--- src/rtl/ow_pkg.sv ---
// Shared types and constants for the 1-Wire slave ROM-command controller.
package ow_pkg;

  localparam int FRAME_W = 64;

  localparam logic [7:0] CMD_READ_ROM   = 8'h33;
  localparam logic [7:0] CMD_MATCH_ROM  = 8'h55;
  localparam logic [7:0] CMD_SKIP_ROM   = 8'hCC;
  localparam logic [7:0] CMD_SEARCH_ROM = 8'hF0;

  typedef enum logic [3:0] {
    ST_IDLE,
    ST_PRESENCE,
    ST_ROM_CMD,
    ST_READ_ROM,
    ST_MATCH,
    ST_MATCH_CHK,
    ST_FUNC_CMD,
    ST_SELECTED,
    ST_DESELECTED
  } ow_state_e;

endpackage

--- src/rtl/ow_rom_ctrl_if.sv ---
// Bit-slot, s2p, transmit and function-command signals of the ROM controller.
interface ow_rom_ctrl_if;
  import ow_pkg::*;

  logic               i_bus_reset;
  logic               i_bit_val;
  logic               i_bit_ready;
  logic               o_presence;
  logic               o_s2p_rst;
  logic               o_s2p_bit_val;
  logic               o_s2p_bit_ready;
  logic [FRAME_W-1:0] i_frame;
  logic               i_frame_ready;
  logic               o_tx_bit;
  logic               o_tx_valid;
  logic               i_tx_ready;
  logic               o_selected;
  logic [7:0]         o_func_cmd;
  logic               o_func_valid;

  modport slave (
    input  i_bus_reset, i_bit_val, i_bit_ready, i_frame, i_frame_ready, i_tx_ready,
    output o_presence, o_s2p_rst, o_s2p_bit_val, o_s2p_bit_ready,
           o_tx_bit, o_tx_valid, o_selected, o_func_cmd, o_func_valid
  );

  modport master (
    output i_bus_reset, i_bit_val, i_bit_ready, i_frame, i_frame_ready, i_tx_ready,
    input  o_presence, o_s2p_rst, o_s2p_bit_val, o_s2p_bit_ready,
           o_tx_bit, o_tx_valid, o_selected, o_func_cmd, o_func_valid
  );

endinterface

--- src/rtl/ow_byte_rx.sv ---
// LSB-first 8-bit collector; last/byte_nxt let the FSM decode in the same cycle
// as the 8th strobe, byte_q/done hold the latched byte for the application.
module ow_byte_rx (
  input  logic       clk,
  input  logic       reset,
  input  logic       clr,
  input  logic       strobe,
  input  logic       bit_val,
  input  logic       latch,
  output logic [7:0] byte_nxt,
  output logic       last,
  output logic [7:0] byte_q,
  output logic       done
);

  logic [6:0] sh;
  logic [2:0] cnt;

  assign byte_nxt = {bit_val, sh};
  assign last     = strobe && (cnt == 3'd7);

  always_ff @(posedge clk or posedge reset) begin
    if (reset) begin
      sh     <= '0;
      cnt    <= '0;
      byte_q <= '0;
      done   <= 1'b0;
    end else begin
      done <= 1'b0;
      if (clr) begin
        sh  <= '0;
        cnt <= '0;
      end else if (strobe) begin
        sh  <= byte_nxt[7:1];
        cnt <= cnt + 3'd1;
      end
      // byte_q only tracks latched bytes so it holds across later ROM commands
      if (last && latch) begin
        byte_q <= byte_nxt;
        done   <= 1'b1;
      end
    end
  end

endmodule

--- src/rtl/ow_rom_ctrl.sv ---
// 1-Wire slave ROM-command sequencer: presence, ROM command decode, Read/Match/Skip ROM,
// then function-command delivery.
//
// state         | meaning
// --------------+-----------------------------------------------------------
// ST_IDLE       | after reset, waiting for the first bus reset
// ST_PRESENCE   | one cycle: request presence pulse, clear s2p
// ST_ROM_CMD    | collecting the ROM command byte
// ST_READ_ROM   | shifting ROM_ID out LSB first through the transmit handshake
// ST_MATCH      | forwarding 64 received bits to s2p
// ST_MATCH_CHK  | waiting for the s2p frame and comparing it with ROM_ID
// ST_FUNC_CMD   | collecting the function command byte
// ST_SELECTED   | addressed, idle until next bus reset
// ST_DESELECTED | not addressed, idle until next bus reset
module ow_rom_ctrl
  import ow_pkg::*;
#(
  parameter logic [FRAME_W-1:0] ROM_ID = 64'h5A00_0000_0012_3428
) (
  input  logic          clk,
  input  logic          reset,
  ow_rom_ctrl_if.slave  bus
);

  ow_state_e  state, state_nxt;
  logic [6:0] cnt;
  logic       cnt_inc;
  logic       entry;
  logic       sel_q;
  logic       set_sel;
  logic       rx_strobe;
  logic       rx_last;
  logic [7:0] rx_byte_nxt;
  logic [7:0] func_byte;
  logic       func_done;
  logic       tx_xfer;
  logic       fwd;

  assign rx_strobe = bus.i_bit_ready && !bus.i_bus_reset &&
                     ((state == ST_ROM_CMD) || (state == ST_FUNC_CMD));
  assign tx_xfer   = (state == ST_READ_ROM) && bus.i_tx_ready && !bus.i_bus_reset;
  assign fwd       = (state == ST_MATCH) && bus.i_bit_ready && !bus.i_bus_reset;
  assign entry     = (state_nxt != state) || bus.i_bus_reset;

  ow_byte_rx u_byte_rx (
    .clk      (clk),
    .reset    (reset),
    .clr      (entry),
    .strobe   (rx_strobe),
    .bit_val  (bus.i_bit_val),
    .latch    (state == ST_FUNC_CMD),
    .byte_nxt (rx_byte_nxt),
    .last     (rx_last),
    .byte_q   (func_byte),
    .done     (func_done)
  );

  always_ff @(posedge clk or posedge reset) begin
    if (reset) begin
      state <= ST_IDLE;
      cnt   <= '0;
      sel_q <= 1'b0;
    end else begin
      state <= state_nxt;
      if (entry)
        cnt <= '0;
      else if (cnt_inc)
        cnt <= cnt + 7'd1;
      if (bus.i_bus_reset)
        sel_q <= 1'b0;
      else if (set_sel)
        sel_q <= 1'b1;
    end
  end

  always_comb begin
    state_nxt = state;
    set_sel   = 1'b0;
    cnt_inc   = 1'b0;
    if (bus.i_bus_reset) begin
      state_nxt = ST_PRESENCE;
    end else begin
      case (state)
        ST_PRESENCE: state_nxt = ST_ROM_CMD;
        ST_ROM_CMD: begin
          if (rx_last) begin
            case (rx_byte_nxt)
              CMD_READ_ROM:   state_nxt = ST_READ_ROM;
              CMD_MATCH_ROM:  state_nxt = ST_MATCH;
              CMD_SKIP_ROM: begin
                state_nxt = ST_FUNC_CMD;
                set_sel   = 1'b1;
              end
              CMD_SEARCH_ROM: state_nxt = ST_DESELECTED;
              default:        state_nxt = ST_DESELECTED;
            endcase
          end
        end
        ST_READ_ROM: begin
          if (tx_xfer) begin
            cnt_inc = 1'b1;
            if (cnt == 7'd63) begin
              set_sel   = 1'b1;
              state_nxt = ST_FUNC_CMD;
            end
          end
        end
        ST_MATCH: begin
          if (fwd) begin
            cnt_inc = 1'b1;
            if (cnt == 7'd63)
              state_nxt = ST_MATCH_CHK;
          end
        end
        ST_MATCH_CHK: begin
          if (bus.i_frame_ready) begin
            if (bus.i_frame == ROM_ID) begin
              set_sel   = 1'b1;
              state_nxt = ST_FUNC_CMD;
            end else begin
              state_nxt = ST_DESELECTED;
            end
          end
        end
        ST_FUNC_CMD: if (rx_last) state_nxt = ST_SELECTED;
        default: state_nxt = state;
      endcase
    end
  end

  assign bus.o_presence      = (state == ST_PRESENCE);
  assign bus.o_s2p_rst       = (state == ST_PRESENCE);
  assign bus.o_s2p_bit_val   = (state == ST_MATCH) && bus.i_bit_val;
  assign bus.o_s2p_bit_ready = fwd;
  assign bus.o_tx_valid      = (state == ST_READ_ROM);
  assign bus.o_tx_bit        = (state == ST_READ_ROM) && ROM_ID[cnt[5:0]];
  assign bus.o_selected      = sel_q;
  assign bus.o_func_cmd      = func_byte;
  assign bus.o_func_valid    = func_done;

endmodule

--- src/flat_wrapper.sv ---
// flat-port wrapper written by rule: the top's interface ports become plain ports
module ow_rom_ctrl_flat import ow_pkg::*;
#(
  parameter logic [FRAME_W-1:0] ROM_ID = 64'h5A00_0000_0012_3428
)
  (clk, reset, bus_i_bus_reset, bus_i_bit_val, bus_i_bit_ready, bus_i_frame, bus_i_frame_ready, bus_i_tx_ready, bus_o_presence, bus_o_s2p_rst, bus_o_s2p_bit_val, bus_o_s2p_bit_ready, bus_o_tx_bit, bus_o_tx_valid, bus_o_selected, bus_o_func_cmd, bus_o_func_valid);
  ow_rom_ctrl_if bus_i ();
  input  logic clk;
  input  logic reset;
  input wire logic [$bits(bus_i.i_bus_reset)-1:0] bus_i_bus_reset;
  input wire logic [$bits(bus_i.i_bit_val)-1:0] bus_i_bit_val;
  input wire logic [$bits(bus_i.i_bit_ready)-1:0] bus_i_bit_ready;
  input wire logic [$bits(bus_i.i_frame)-1:0] bus_i_frame;
  input wire logic [$bits(bus_i.i_frame_ready)-1:0] bus_i_frame_ready;
  input wire logic [$bits(bus_i.i_tx_ready)-1:0] bus_i_tx_ready;
  output wire logic [$bits(bus_i.o_presence)-1:0] bus_o_presence;
  output wire logic [$bits(bus_i.o_s2p_rst)-1:0] bus_o_s2p_rst;
  output wire logic [$bits(bus_i.o_s2p_bit_val)-1:0] bus_o_s2p_bit_val;
  output wire logic [$bits(bus_i.o_s2p_bit_ready)-1:0] bus_o_s2p_bit_ready;
  output wire logic [$bits(bus_i.o_tx_bit)-1:0] bus_o_tx_bit;
  output wire logic [$bits(bus_i.o_tx_valid)-1:0] bus_o_tx_valid;
  output wire logic [$bits(bus_i.o_selected)-1:0] bus_o_selected;
  output wire logic [$bits(bus_i.o_func_cmd)-1:0] bus_o_func_cmd;
  output wire logic [$bits(bus_i.o_func_valid)-1:0] bus_o_func_valid;
  assign bus_i.i_bus_reset = bus_i_bus_reset;
  assign bus_i.i_bit_val = bus_i_bit_val;
  assign bus_i.i_bit_ready = bus_i_bit_ready;
  assign bus_i.i_frame = bus_i_frame;
  assign bus_i.i_frame_ready = bus_i_frame_ready;
  assign bus_i.i_tx_ready = bus_i_tx_ready;
  assign bus_o_presence = bus_i.o_presence;
  assign bus_o_s2p_rst = bus_i.o_s2p_rst;
  assign bus_o_s2p_bit_val = bus_i.o_s2p_bit_val;
  assign bus_o_s2p_bit_ready = bus_i.o_s2p_bit_ready;
  assign bus_o_tx_bit = bus_i.o_tx_bit;
  assign bus_o_tx_valid = bus_i.o_tx_valid;
  assign bus_o_selected = bus_i.o_selected;
  assign bus_o_func_cmd = bus_i.o_func_cmd;
  assign bus_o_func_valid = bus_i.o_func_valid;
  ow_rom_ctrl #(.ROM_ID(ROM_ID)) u_core (.clk(clk), .reset(reset), .bus(bus_i));
endmodule
--- config.mk ---
export PLATFORM = asap7
export DESIGN_NAME = ow_rom_ctrl_flat
export DESIGN_NICKNAME = d
export VERILOG_FILES = /design/src/rtl/ow_pkg.sv /design/src/rtl/ow_rom_ctrl_if.sv /design/src/rtl/ow_byte_rx.sv /design/src/rtl/ow_rom_ctrl.sv /design/src/flat_wrapper.sv
export SDC_FILE = /design/constraint.sdc
export NUM_CORES = 1
export LEC_CHECK = 0
export BUFFER_PORTS_ARGS = -buffer_cell BUFx4_ASAP7_75t_R
export CAP_MARGIN = 20
export CORE_MARGIN = 1.5
export CORE_UTILIZATION = 45
export CORNER = TC
export DETAILED_ROUTE_END_ITERATION = 12
export PLACE_DENSITY = 0.75
export SLEW_MARGIN = 20
export SYNTH_ARGS = -nofsm -noshare
export SYNTH_HDL_FRONTEND = slang
export SYNTH_SLANG_ARGS = --single-unit
--- constraint.sdc ---
# times in ps, capacitances in fF
create_clock -name clk -period 360 [get_ports clk]
set_input_delay 36 -clock clk [delete_from_list [all_inputs] [get_ports clk]]
set_output_delay 36 -clock clk [all_outputs]
set_load 1 [all_outputs]
==> summary.txt, run 1 <==
Synthesis
  – Most frequent cell after synthesis: INVx1
  – Syn Inst Count: 275
  – Main area contributors after synthesis: DFFASRHQNx1 (34%), NAND2x1 (7.4%), OR4x1 (6.6%)
  – Post-synth top cells: INVx1 (43), DFFASRHQNx1 (31), NAND2x1 (29)
  – Ys async rst share: 1.00
  – Yosys warns: 1
  – Synth Register Bits: 31
  – Top-area cell type share of the netlist area: 0.343
  – Sequential area share after synthesis: 0.343
  – Top_reg_cell synth: DFFASRHQNx1
  – Mapped Area: 34.2 um2
  – Mean Syn Cell Area: between 0.1 and 0.15 um2
  – Synth unique cells: 29
  – Area leader, netlist: DFFASRHQNx1

Floorplanning
  – Die height: between 10 and 15 um
  – Total core area: about 73 um2
  – Die area: 137 um2
  – Initial core utilization: 0.470
  – IO Pins: 87
  – Chip Width: 11.7 um
  – Rows: 31

Clock network
  – Post-cts sizing count: 0
  – Clock root buffer: BUFx2
  – Longest Clk Path Bufs: 2
  – Later-pin clock latency in the skew report: 51 ps
  – CTS buffer count: 5
  – H-tree Lvls: 2
  – CTS tree: done
  – Clock sinks: 31
  – CTS clk-pin slew, worst paths: ~29 ps

Power
  – Fraction of power consumed by sequential logic: 0.275
  – Sw frac: 0.386
  – Combinational power share: 0.483
  – Peak supply drop: 1.77 mV
  – Leak: 40.7 nW
  – Pwr Density: 5980 nW/um2
  – Overall power: 0.286 mW
  – Clock Power Share: 0.242
  – Sw power: about 0.11 mW
  – Int Power: 0.175 mW

Global routing
  – Gr usage total: 0.0761
  – Aggregate global routing overflow: 0
  – Largest net degree at the start of global routing: 18
  – First-pass GRT wire length: 1370 um
  – Vias in the first global route: around 2900

Min path
  – Min-Delay Path Class: in2reg

STA
  – Worst clock skew: 5.24 ps
  – Fmax: 2850 MHz
  – Final worst path period share: 0.976
  – Slew Viols, Final: 0
  – Rel. slew slack: 0.568
  – Least-Margin Pin Slew: 138 ps
  – Post-route setup slack: 8.59 ps
  – Period minus WS final: 351 ps
  – Final setup viols: 0
  – RSZ-0062 raised after global routing: yes
  – Setup_tns: 0 ps
  – Hold Fails Final Rpt: 0

Cells and area
  – NumNets Final: 478
  – FF/Latch Area: 11.8 um2
  – Fillers: 424
  – Footprint of the multi-input gates: 19.3 um2
  – Number of antenna repair diodes: 0
  – Area delta synth->final: 39.5%
  – Share of post-route cells with drive strength above 1: 0.407
  – Design area: roughly 48 um2

Place
  – Post-DP Area: 46.5 um2
  – Pre-CTS WS: 10.2 ps
  – GP Congestion: roughly 0.56
  – HPWL after detailed placement: 741 um
  – I/O Buffers: 86

Routing
  – 1st-pass router iterations: 3
  – Post-route ant nets: 0
  – WL/cell: roughly 1.9 um
  – Vias post-DR: 3190
  – Final wirelength: ~900 um
  – DRC Markers: 0
  – DRT iter0 DRCs: 119
  – DR vias/cell: between 6 and 7

Worst setup path
  – Critical Path AT: 384 ps
  – Type of element capturing the critical path: flop
  – Setup CP Type: reg2reg
  – CP max-delay cell: DFFASRHQNx1
  – CP max FO: 9
  – Crit path launch type: flop
  – CP Data Required Time: 393 ps
  – Slowest cell delay on critical path: 85 ps
  – Most used cell, CP: OA21x2
  – Worst-path cell chain: NAND2x1 -> OR3x1 -> OR5x1 -> OA21x2 -> AOI211x1 -> OA21x2 -> AND4x1

Run status
  – Status: finished, final reports clean

Job
  – Max Cap Violations: 0
cells by family (layout without fill, tap and decap cells):
| group | count (synthesis) | count (layout) | share of synthesized area |
|---|---|---|---|
| AOI/OAI and AO/OA | 41 | 42 | 0.135 |
| xor gates and xnor gates | 8 | 8 | 0.0375 |
| buffers and inverters | 58 | 160 | 0.0941 |
| DFF | 31 | 31 | 0.343 |
| other | 1 | 31 | 0.00128 |
| and+or+nand+nor | 136 | 136 | 0.388 |
power by group through the flow:
stage | sequential (mW) | combinational, mW | clock, mW
after floorplan | 0.0801 | 0.0929 | 0
after global placement | 0.0812 | 0.132 | 0
after detailed placement | 0.0813 | 0.133 | 0
after CTS | 0.0790 | 0.133 | 0.0696
after global routing | 0.0791 | 0.144 | 0.0722
final | 0.0787 | 0.138 | 0.0692
layout by cell type (no fill, tap or decap), types with 14 or more instances in the layout:
| cell type | count |
|---|---|
| TIEHIx1 | 31 |
| DFFASRHQNx1 | 31 |
| OA21x2 | 19 |
| AND4x1 | 18 |
| INVx1 | 43 |
| OR3x1 | 14 |
| BUFx4 | 86 |
| OR5x1 | 18 |
| BUFx3 | 21 |
| NAND2x1 | 29 |
| OR4x1 | 22 |
through the flow:
step                utilization  hold WS, ps  instances
finish                    0.656         11.0        470
floorplan                     -         46.7        305
CTS                       0.651         10.2        466
global placement          0.639         69.9        457
global route              0.656         9.94        470
detailed placement        0.639         69.4        457
sequential cells by signal (all words and copies together) (netlist names):
name / count
u_core.cnt: 7
u_core.u_byte_rx.done: 1
u_core.u_byte_rx.cnt: 3
u_core.bus.o_selected: 1
u_core.u_byte_rx.sh: 7
u_core.state: 4
u_core.u_byte_rx.byte_q: 8
worst max-delay path, delay by kind of cell (launching register included):
kind	cells	cell delay, ps
AOI/OAI and AO/OA	3	94
and+or+nand+nor	4	153
DFF	1	85
cell type report:
class,instances,area share
clock buffer,7,0.0150
clock inverter,1,0.00183
multi-input combinational,186,0.404
inverter,44,0.0412
tie,31,0.0284
timing repair buffer,108,0.225
sequential,31,0.246
tap,62,0.0379
layer usage:
| layer | part of all wire | up-vias | wire length (um) | GRT usage |
|---|---|---|---|---|
| M7 | 0 | - | 0 | 0 |
| M6 | 0 | 0 | 0 | 0 |
| M5 | 0.078 | 0 | 69 | 0.0329 |
| M4 | 0.13 | 55 | 117 | 0.0386 |
| M3 | 0.43 | 236 | 381 | 0.139 |
| M2 | 0.36 | 1680 | 319 | 0.164 |
| M1 | - | 1219 | - | - |
final timing paths:
check / start / endpoint / slack, ps / depth (start not counted)
setup reg to reg: u_core.state[3] / u_core.u_byte_rx.sh[2] / 9 / 7
min in group asynchronous: reset / u_core.u_byte_rx.sh[5] / 18 / 2
max in group asynchronous: reset / u_core.cnt[5] / 252 / 3
hold / removal: bus_i_bus_reset / u_core.state[1] / 11 / 2
setup / recovery: u_core.state[3] / u_core.u_byte_rx.sh[2] / 9 / 7
hold reg to reg: u_core.u_byte_rx.sh[6] / u_core.u_byte_rx.sh[5] / 65 / 2
repair_timing:
action | CTS | global route
gates cloned | 0 | 1
setup endpoints to repair | 1 | 17
setup buffers | 1 | 3
pin swaps | 0 | 1
hold buffers | 0 | 0
Power figures use the tool's default switching activity.
==> run 2: changes to the inputs <==
Settings changed: CAP_MARGIN 20 to 30, CORE_UTILIZATION 45 to 47, PLACE_DENSITY 0.75 to 0.78, SLEW_MARGIN 20 to default.
==> summary.txt, run 2 (synthesis results as in run 1) <==
Run status
  – Status: finished, final reports clean (unchanged)

Job
  – Max Cap Violations: 0 (unchanged)

Place
  – HPWL after detailed placement: 732 um (was 741 um)
  – GP Congestion: 0.543 (was 0.562)
  – I/O Buffers: 86 (unchanged)
  – Placed instance count: 458 (was 457)

STA
  – Worst clock skew: 4.61 ps (was 5.24 ps)
  – Period minus WS final: 351 ps (about the same)
  – Fmax: 2850 MHz (about the same)
  – Hold Fails Final Rpt: 0 (unchanged)
  – RSZ-0062 raised after global routing: no (was yes)
  – Slew Viols, Final: 0 (unchanged)
  – Least-Margin Pin Slew: 92.9 ps (was 138 ps)
  – Final worst path period share: 0.975 (was 0.976)
  – Setup_tns: 0 ps (unchanged)
  – Final setup viols: 0 (unchanged)
  – Rel. slew slack: 0.710 (was 0.568)

Worst setup path
  – Crit path launch type: flop (unchanged)
  – Setup crit start: u_core.state[3] (unchanged)
  – Type of element capturing the critical path: flop (unchanged)
  – Critical Path AT: 398 ps (was 384 ps)
  – Setup CP Type: reg2reg (unchanged)
  – Reg2Reg Launch Point: u_core.state[3] (unchanged)
  – CP Data Required Time: 407 ps (was 393 ps)
  – CP max FO: 9 (unchanged)

Min path
  – Min-Delay Path Class: in2reg (unchanged)
  – Hold Crit Start: bus_i_bit_val (was bus_i_bus_reset)

Power
  – Sw frac: 0.379 (was 0.386)
  – Combinational power share: 0.493 (was 0.483)
  – Clock Power Share: 0.235 (was 0.242)
  – Pwr Density: 6110 nW/um2 (was 5980 nW/um2)
  – Int Power: 0.182 mW (was 0.175 mW)
  – Peak supply drop: 1.90 mV (was 1.77 mV)
  – Leak: 41.3 nW (was 40.7 nW)
  – Fraction of power consumed by sequential logic: 0.271 (was 0.275)
  – Sw power: 0.111 mW (was 0.110 mW)

Routing
  – DRT iter0 DRCs: 123 (was 119)
  – Vias post-DR: 3136 (was 3190)
  – DRC Markers: 0 (unchanged)
  – 1st-pass router iterations: 3 (unchanged)
  – Final wirelength: 881 um (was 887 um)
  – WL/cell: 1.87 um (was 1.89 um)
  – DR vias/cell: 6.64 (was 6.79)
  – Post-route ant nets: 0 (unchanged)

Clock network
  – Later-pin clock latency in the skew report: 51 ps (about the same)
  – Clock root buffer: BUFx2 (unchanged)
  – Clock sinks: 31 (unchanged)
  – CTS buffer count: 5 (unchanged)
  – CTS clk-pin slew, worst paths: 29 ps (about the same)
  – H-tree Lvls: 2 (unchanged)
  – CTS tree: done (unchanged)
  – Longest Clk Path Bufs: 2 (unchanged)

Cells and area
  – Most common cell after layout, fill and taps aside: BUFx4 (unchanged)
  – Largest register FFs: 8 (unchanged)
  – Most frequent cells in the layout: BUFx4 (86), INVx1 (41), DFFASRHQNx1 (31), TIEHIx1 (31), NAND2x1 (29) (was BUFx4 (86), INVx1 (43), DFFASRHQNx1 (31), TIEHIx1 (31), NAND2x1 (29))
  – Area delta synth->final: 40.4% (was 39.5%)
  – Largest regs: u_core.u_byte_rx.byte_q (8), u_core.cnt (7), u_core.u_byte_rx.sh (7) (unchanged)
  – Number of cells in the finished layout apart from fillers: 472 (was 470)
  – Number of antenna repair diodes: 0 (unchanged)
  – Share of post-route cells with drive strength above 1: 0.417 (was 0.407)
  – Top reg by flops: u_core.u_byte_rx.byte_q (unchanged)
  – NumNets Final: 481 (was 478)
  – Fillers: 403 (was 424)

Floorplanning
  – Total core area: 71.0 um2 (was 72.8 um2)
  – Chip Width: 11.5 um (was 11.7 um)
  – Die area: 133 um2 (was 137 um2)
  – Rows: 31 (unchanged)
  – Die height: 11.5 um (was 11.7 um)
  – IO Pins: 87 (unchanged)
  – Initial core utilization: 0.482 (was 0.470)

Global routing
  – Largest net degree at the start of global routing: 32 (was 18)
  – First-pass GRT wire length: 1400 um (was 1370 um)
  – Gr usage total: 0.0793 (was 0.0761)
  – Aggregate global routing overflow: 0 (unchanged)
  – Vias in the first global route: 2979 (was 2930)
## run 2: final cells by class
cell class | instances | area (um2) | share of cell area
clock buffers | 7 | 0.744 | 0.0155
inverters | 44 | 2.00 | 0.0416
multi-input cells | 186 | 19.3 | 0.402
flip-flops and latches | 31 | 11.8 | 0.244
well taps | 62 | 1.81 | 0.0376
tie cells | 31 | 1.36 | 0.0282
repair buffers | 111 | 11.1 | 0.231
## run 2: layer usage
metal / routed length (um) / share of wire / track usage / vias to the layer above
M3: 395 / 0.45 / 0.149 / 238
M1: - / - / - / 1224
M2: 302 / 0.34 / 0.170 / 1612
M7: 0 / 0 / 0 / -
M5: 79 / 0.090 / 0.0390 / 0
M6: 0 / 0 / 0 / 0
M4: 104 / 0.12 / 0.0327 / 62
## run 2: worst max-delay path: stages (launching register included)
cell and delay (ps):
DFFASRHQNx1 85, INVx4 16, OR5x1 52, OR5x1 53, BUFx3 23, OA211x2 34, AO21x1 26, OA21x2 30
AND3x2 25
## run 2: power groups by stage
stage	registers [mW]	clock network, mW	logic [mW]
2_1_floorplan	0.0801	0	0.0929
3_3_place_gp	0.0815	0	0.133
3_5_place_dp	0.0817	0	0.135
4_1_cts	0.0795	0.0693	0.135
5_1_grt	0.0802	0.0725	0.151
6_report	0.0797	0.0692	0.145
## run 2: what timing repair did
action,4_1_cts,5_1_grt
endpoints found under the setup margin,0,18
resized for setup,0,3
hold buffers,0,0
setup buffers,0,6
## run 2: through the flow
stage / total power [mW] / utilization / setup WS, ps / cell area [um2] / hold slack [ps]
6_report: 0.294 / 0.677 / 9.12 / 48.1 / 16.7
5_1_grt: 0.304 / 0.677 / 0.491 / 48.1 / 13.7
4_1_cts: 0.284 / 0.667 / 0.876 / 47.3 / 16.1
3_5_place_dp: 0.217 / 0.657 / 6.08 / 46.6 / 70.7
3_3_place_gp: 0.215 / 0.657 / 9.97 / 46.6 / 70.5
2_1_floorplan: 0.173 / - / -6.89 / 35.5 / 46.7
## run 2: worst paths after layout
kind / slack (ps) / endpoint / cells past startpoint
worst max-delay path: 9 / u_core.cnt[4] / 8
worst min-delay path: 17 / u_core.u_byte_rx.byte_q[7] / 2
worst max register to register: 9 / u_core.cnt[4] / 8
worst min register to register: 69 / u_core.u_byte_rx.byte_q[0] / 2
max in group asynchronous: 309 / u_core.cnt[0] / 3
min in group asynchronous: 21 / u_core.u_byte_rx.done / 3
==> run 3: changes to the inputs <==
--- a/config.mk
+++ b/config.mk
@@ -6,11 +6,13 @@
 export NUM_CORES = 1
 export LEC_CHECK = 0
+export ABC_AREA = 1
 export BUFFER_PORTS_ARGS = -buffer_cell BUFx4_ASAP7_75t_R
 export CAP_MARGIN = 30
 export CORE_MARGIN = 1.5
-export CORE_UTILIZATION = 47
+export CORE_UTILIZATION = 49
 export CORNER = TC
 export DETAILED_ROUTE_END_ITERATION = 12
-export PLACE_DENSITY = 0.78
+export HOLD_SLACK_MARGIN = 15.0
+export PLACE_DENSITY = 0.79
 export SYNTH_ARGS = -nofsm -noshare
 export SYNTH_HDL_FRONTEND = slang
==> constraint.sdc (replaced) <==
# times in ps, capacitances in fF
create_clock -name clk -period 360 [get_ports clk]
set_input_delay 36 -clock clk [delete_from_list [all_inputs] [get_ports clk]]
set_output_delay 36 -clock clk [all_outputs]
set_load 5 [all_outputs]
==> summary.txt, run 3 <==
Run status
  – Status: finished, final reports clean (unchanged)

STA
  – RSZ-0062 raised after global routing: no (unchanged)
  – Fmax: 2890 MHz (was 2850 MHz)
  – Final setup viols: 0 (unchanged)
  – Final worst path period share: 0.960 (was 0.975)
  – Setup_tns: 0 ps (unchanged)
  – Least-Margin Pin Slew: 134 ps (was 92.9 ps)
  – Period minus WS final: 346 ps (was 351 ps)
  – Rel. slew slack: 0.581 (was 0.710)
  – Worst clock skew: 4.43 ps (was 4.61 ps)
  – Hold slack: 21.9 ps (was 16.7 ps)
  – Hold Fails Final Rpt: 0 (unchanged)
  – Slew Viols, Final: 0 (unchanged)

Routing
  – Post-route ant nets: 0 (unchanged)
  – Final wirelength: 796 um (was 881 um)
  – DRC Markers: 0 (unchanged)
  – DRT iter0 DRCs: 44 (was 123)
  – 1st-pass router iterations: 2 (was 3)
  – Vias post-DR: 2858 (was 3136)
  – DR vias/cell: 5.73 (was 6.64)
  – WL/cell: 1.60 um (was 1.87 um)

Worst setup path
  – Setup CP Type: reg2reg (unchanged)
  – Crit path launch type: flop (unchanged)
  – CP Data Required Time: 391 ps (was 407 ps)
  – Critical Path AT: 377 ps (was 398 ps)
  – Worst-path cell chain: AND2x4 -> NAND2x1 -> NOR2x2 -> NAND2x2 -> NAND3x1 -> NOR2x1 -> OAI21x1 -> NAND3x1 -> NAND2x2 -> BUFx3 -> NOR3x1 (was INVx4 -> OR5x1 -> OR5x1 -> BUFx3 -> OA211x2 -> AO21x1 -> OA21x2 -> AND3x2)
  – Delay-heaviest family, CP: simple AND/OR/NAND/NOR gates (unchanged)
  – CP max-delay cell: DFFASRHQNx1 (unchanged)
  – Slowest cell delay on critical path: 86 ps (was 85 ps)
  – CP max FO: 5 (was 9)
  – Worst Path Buf+Inv: 1 (was 2)
  – Type of element capturing the critical path: flop (unchanged)

Place
  – I/O Buffers: 86 (unchanged)
  – HPWL after detailed placement: 703 um (was 732 um)
  – GP Congestion: 0.568 (was 0.543)

Cells and area
  – Top reg by flops: u_core.u_byte_rx.byte_q (unchanged)
  – Number of antenna repair diodes: 0 (unchanged)
  – FF/Latch Area: 11.8 um2 (unchanged)
  – NumNets Final: 505 (was 481)
  – Share of post-route cells with drive strength above 1: 0.393 (was 0.417)
  – Most common cell after layout, fill and taps aside: BUFx4 (unchanged)
  – Fillers: 446 (was 403)
  – Area delta synth->final: 35.0% (was 40.4%)
  – Largest register FFs: 8 (unchanged)
  – Footprint of the multi-input gates: 24.7 um2 (was 19.3 um2)
  – Largest regs: u_core.u_byte_rx.byte_q (8), u_core.cnt (7), u_core.u_byte_rx.sh (7) (unchanged)
  – Most frequent cells in the layout: BUFx4 (86), NOR2x1 (57), INVx1 (40) (was BUFx4 (86), INVx1 (41), DFFASRHQNx1 (31), TIEHIx1 (31), NAND2x1 (29))

Power
  – Leak: 42.2 nW (was 41.3 nW)
  – Pwr Density: 8440 nW/um2 (was 6110 nW/um2)
  – Fraction of power consumed by sequential logic: 0.170 (was 0.271)
  – Combinational power share: 0.671 (was 0.493)
  – Clock Power Share: 0.160 (was 0.235)
  – Int Power: 0.217 mW (was 0.182 mW)
  – Sw power: 0.233 mW (was 0.111 mW)
  – Peak supply drop: 3.45 mV (was 1.90 mV)
  – Sw frac: 0.518 (was 0.379)

Synthesis
  – Yosys warns: 1 (unchanged)
  – Post-synth top cells: NOR2x1 (58), INVx1 (40), NAND2x1 (38) (was INVx1 (43), DFFASRHQNx1 (31), NAND2x1 (29))
  – Top-area cell type share of the netlist area: 0.298 (was 0.343)
  – Mapped Area: 39.5 um2 (was 34.2 um2)
  – Area leader, netlist: DFFASRHQNx1 (unchanged)
  – Ys async rst share: 1.00 (unchanged)
  – Sequential area share after synthesis: 0.298 (was 0.343)
  – Mean Syn Cell Area: 0.132 um2 (was 0.124 um2)
  – Main area contributors after synthesis: DFFASRHQNx1 (30%), NOR2x1 (13%), NAND2x1 (8.4%) (was DFFASRHQNx1 (34%), NAND2x1 (7.4%), OR4x1 (6.6%))
  – Most frequent cell after synthesis: NOR2x1 (was INVx1)
  – Syn Inst Count: 298 (was 275)
  – Top_reg_cell synth: DFFASRHQNx1 (unchanged)
  – Synth unique cells: 28 (was 29)
  – Synth Register Bits: 31 (unchanged)

Global routing
  – Gr usage total: 0.0686 (was 0.0793)
  – M3 global-route usage: 0.130 (was 0.149)
  – Aggregate global routing overflow: 0 (unchanged)
  – Largest net degree at the start of global routing: 32 (unchanged)
  – First-pass GRT wire length: 1320 um (was 1400 um)
  – GRT busiest layer: M2 (unchanged)
  – Vias in the first global route: 2872 (was 2979)
  – M2 Usage GRT: 0.141 (was 0.170)
  – GR Util M4: 0.0293 (was 0.0327)

Floorplanning
  – Rows: 32 (was 31)
  – IO Pins: 87 (unchanged)
  – Chip Width: 12.0 um (was 11.5 um)
  – Die area: 143 um2 (was 133 um2)
  – Initial core utilization: 0.513 (was 0.482)
  – Die height: 12.0 um (was 11.5 um)
  – Total core area: 77.0 um2 (was 71.0 um2)

Clock network
  – CTS buffer count: 5 (unchanged)
  – Clock root buffer: BUFx2 (unchanged)
  – CTS clk-pin slew, worst paths: 32 ps (was 29 ps)
  – CTS tree: done (unchanged)
  – Later-pin clock latency in the skew report: 50 ps (was 51 ps)
  – Longest Clk Path Bufs: 2 (unchanged)
  – H-tree Lvls: 2 (unchanged)
  – Clock sinks: 31 (unchanged)

Job
  – Max Cap Violations: 0 (unchanged)

Min path
  – Min-Delay Path Class: in2async (was in2reg)
## run 3: power groups by stage
stage	clock network (mW)	registers, mW	logic [mW]
floorplan	0	0.0798	0.241
global route	0.0756	0.0766	0.315
global placement	0	0.0811	0.290
finish	0.0718	0.0763	0.302
CTS	0.0730	0.0793	0.292
detailed placement	0	0.0814	0.291
## run 3: per-layer routing
metal  vias up  wire (um)  part of all wire
M1        1161          -                 -
M2        1460        276              0.35
M3         180        370              0.46
M4          57         81              0.10
M5           0         67             0.084
M6           0          0                 0
M7           -          0                 0
## run 3: logic make-up after synthesis
logic type / Yosys count / share of synthesized area
other: 1 / 0.00111
xor gates and xnor gates: 10 / 0.0406
and+or+nand+nor: 169 / 0.491
DFF: 31 / 0.298
AOI/OAI and AO/OA: 36 / 0.0894
buffers and inverters: 51 / 0.0805
## run 3: area by class of cell
class	count	area share
multi-input combinational	215	0.463
sequential	31	0.221
timing repair buffer	106	0.201
inverter	44	0.0394
tap	64	0.0350
tie	31	0.0254
clock buffer	7	0.0140
clock inverter	1	0.00137
## run 3: repair_timing
| action | CTS | global route |
|---|---|---|
| setup buffers | 0 | 3 |
| hold buffers | 2 | 0 |
| endpoints found under the hold margin | 1 | 0 |
| setup endpoints to repair | 0 | 15 |
| gates resized for setup | 0 | 3 |
## run 3: metrics by stage
step	setup slack [ps]	utilization	cell area (um2)	total power, mW	std cells
6_report	14.5	0.692	53.3	0.450	499
5_1_grt	0.225	0.692	53.3	0.467	499
4_1_cts	2.22	0.686	52.8	0.445	496
3_5_place_dp	4.44	0.673	51.8	0.373	486
3_3_place_gp	12.3	0.673	51.8	0.371	486
2_1_floorplan	3.35	-	40.8	0.321	328
## run 3: tightest hold or removal path, cell delays in order
cell	delay (ps)
BUFx4	22
INVx1	8
BUFx3	45
## run 3: path summary, 6_finish.rpt
kind	start	endpoint	slack (ps)	cells after the start
worst max-delay path	u_core.state[3]	u_core.cnt[6]	14	11
worst min-delay path	reset	u_core.u_byte_rx.byte_q[6]	22	3
worst max register to register	u_core.state[3]	u_core.cnt[6]	14	11
worst min register to register	u_core.u_byte_rx.byte_q[1]	u_core.u_byte_rx.byte_q[1]	68	2
max in group asynchronous	reset	u_core.cnt[2]	305	3
min in group clk	bus_i_bit_val	u_core.u_byte_rx.byte_q[7]	28	3
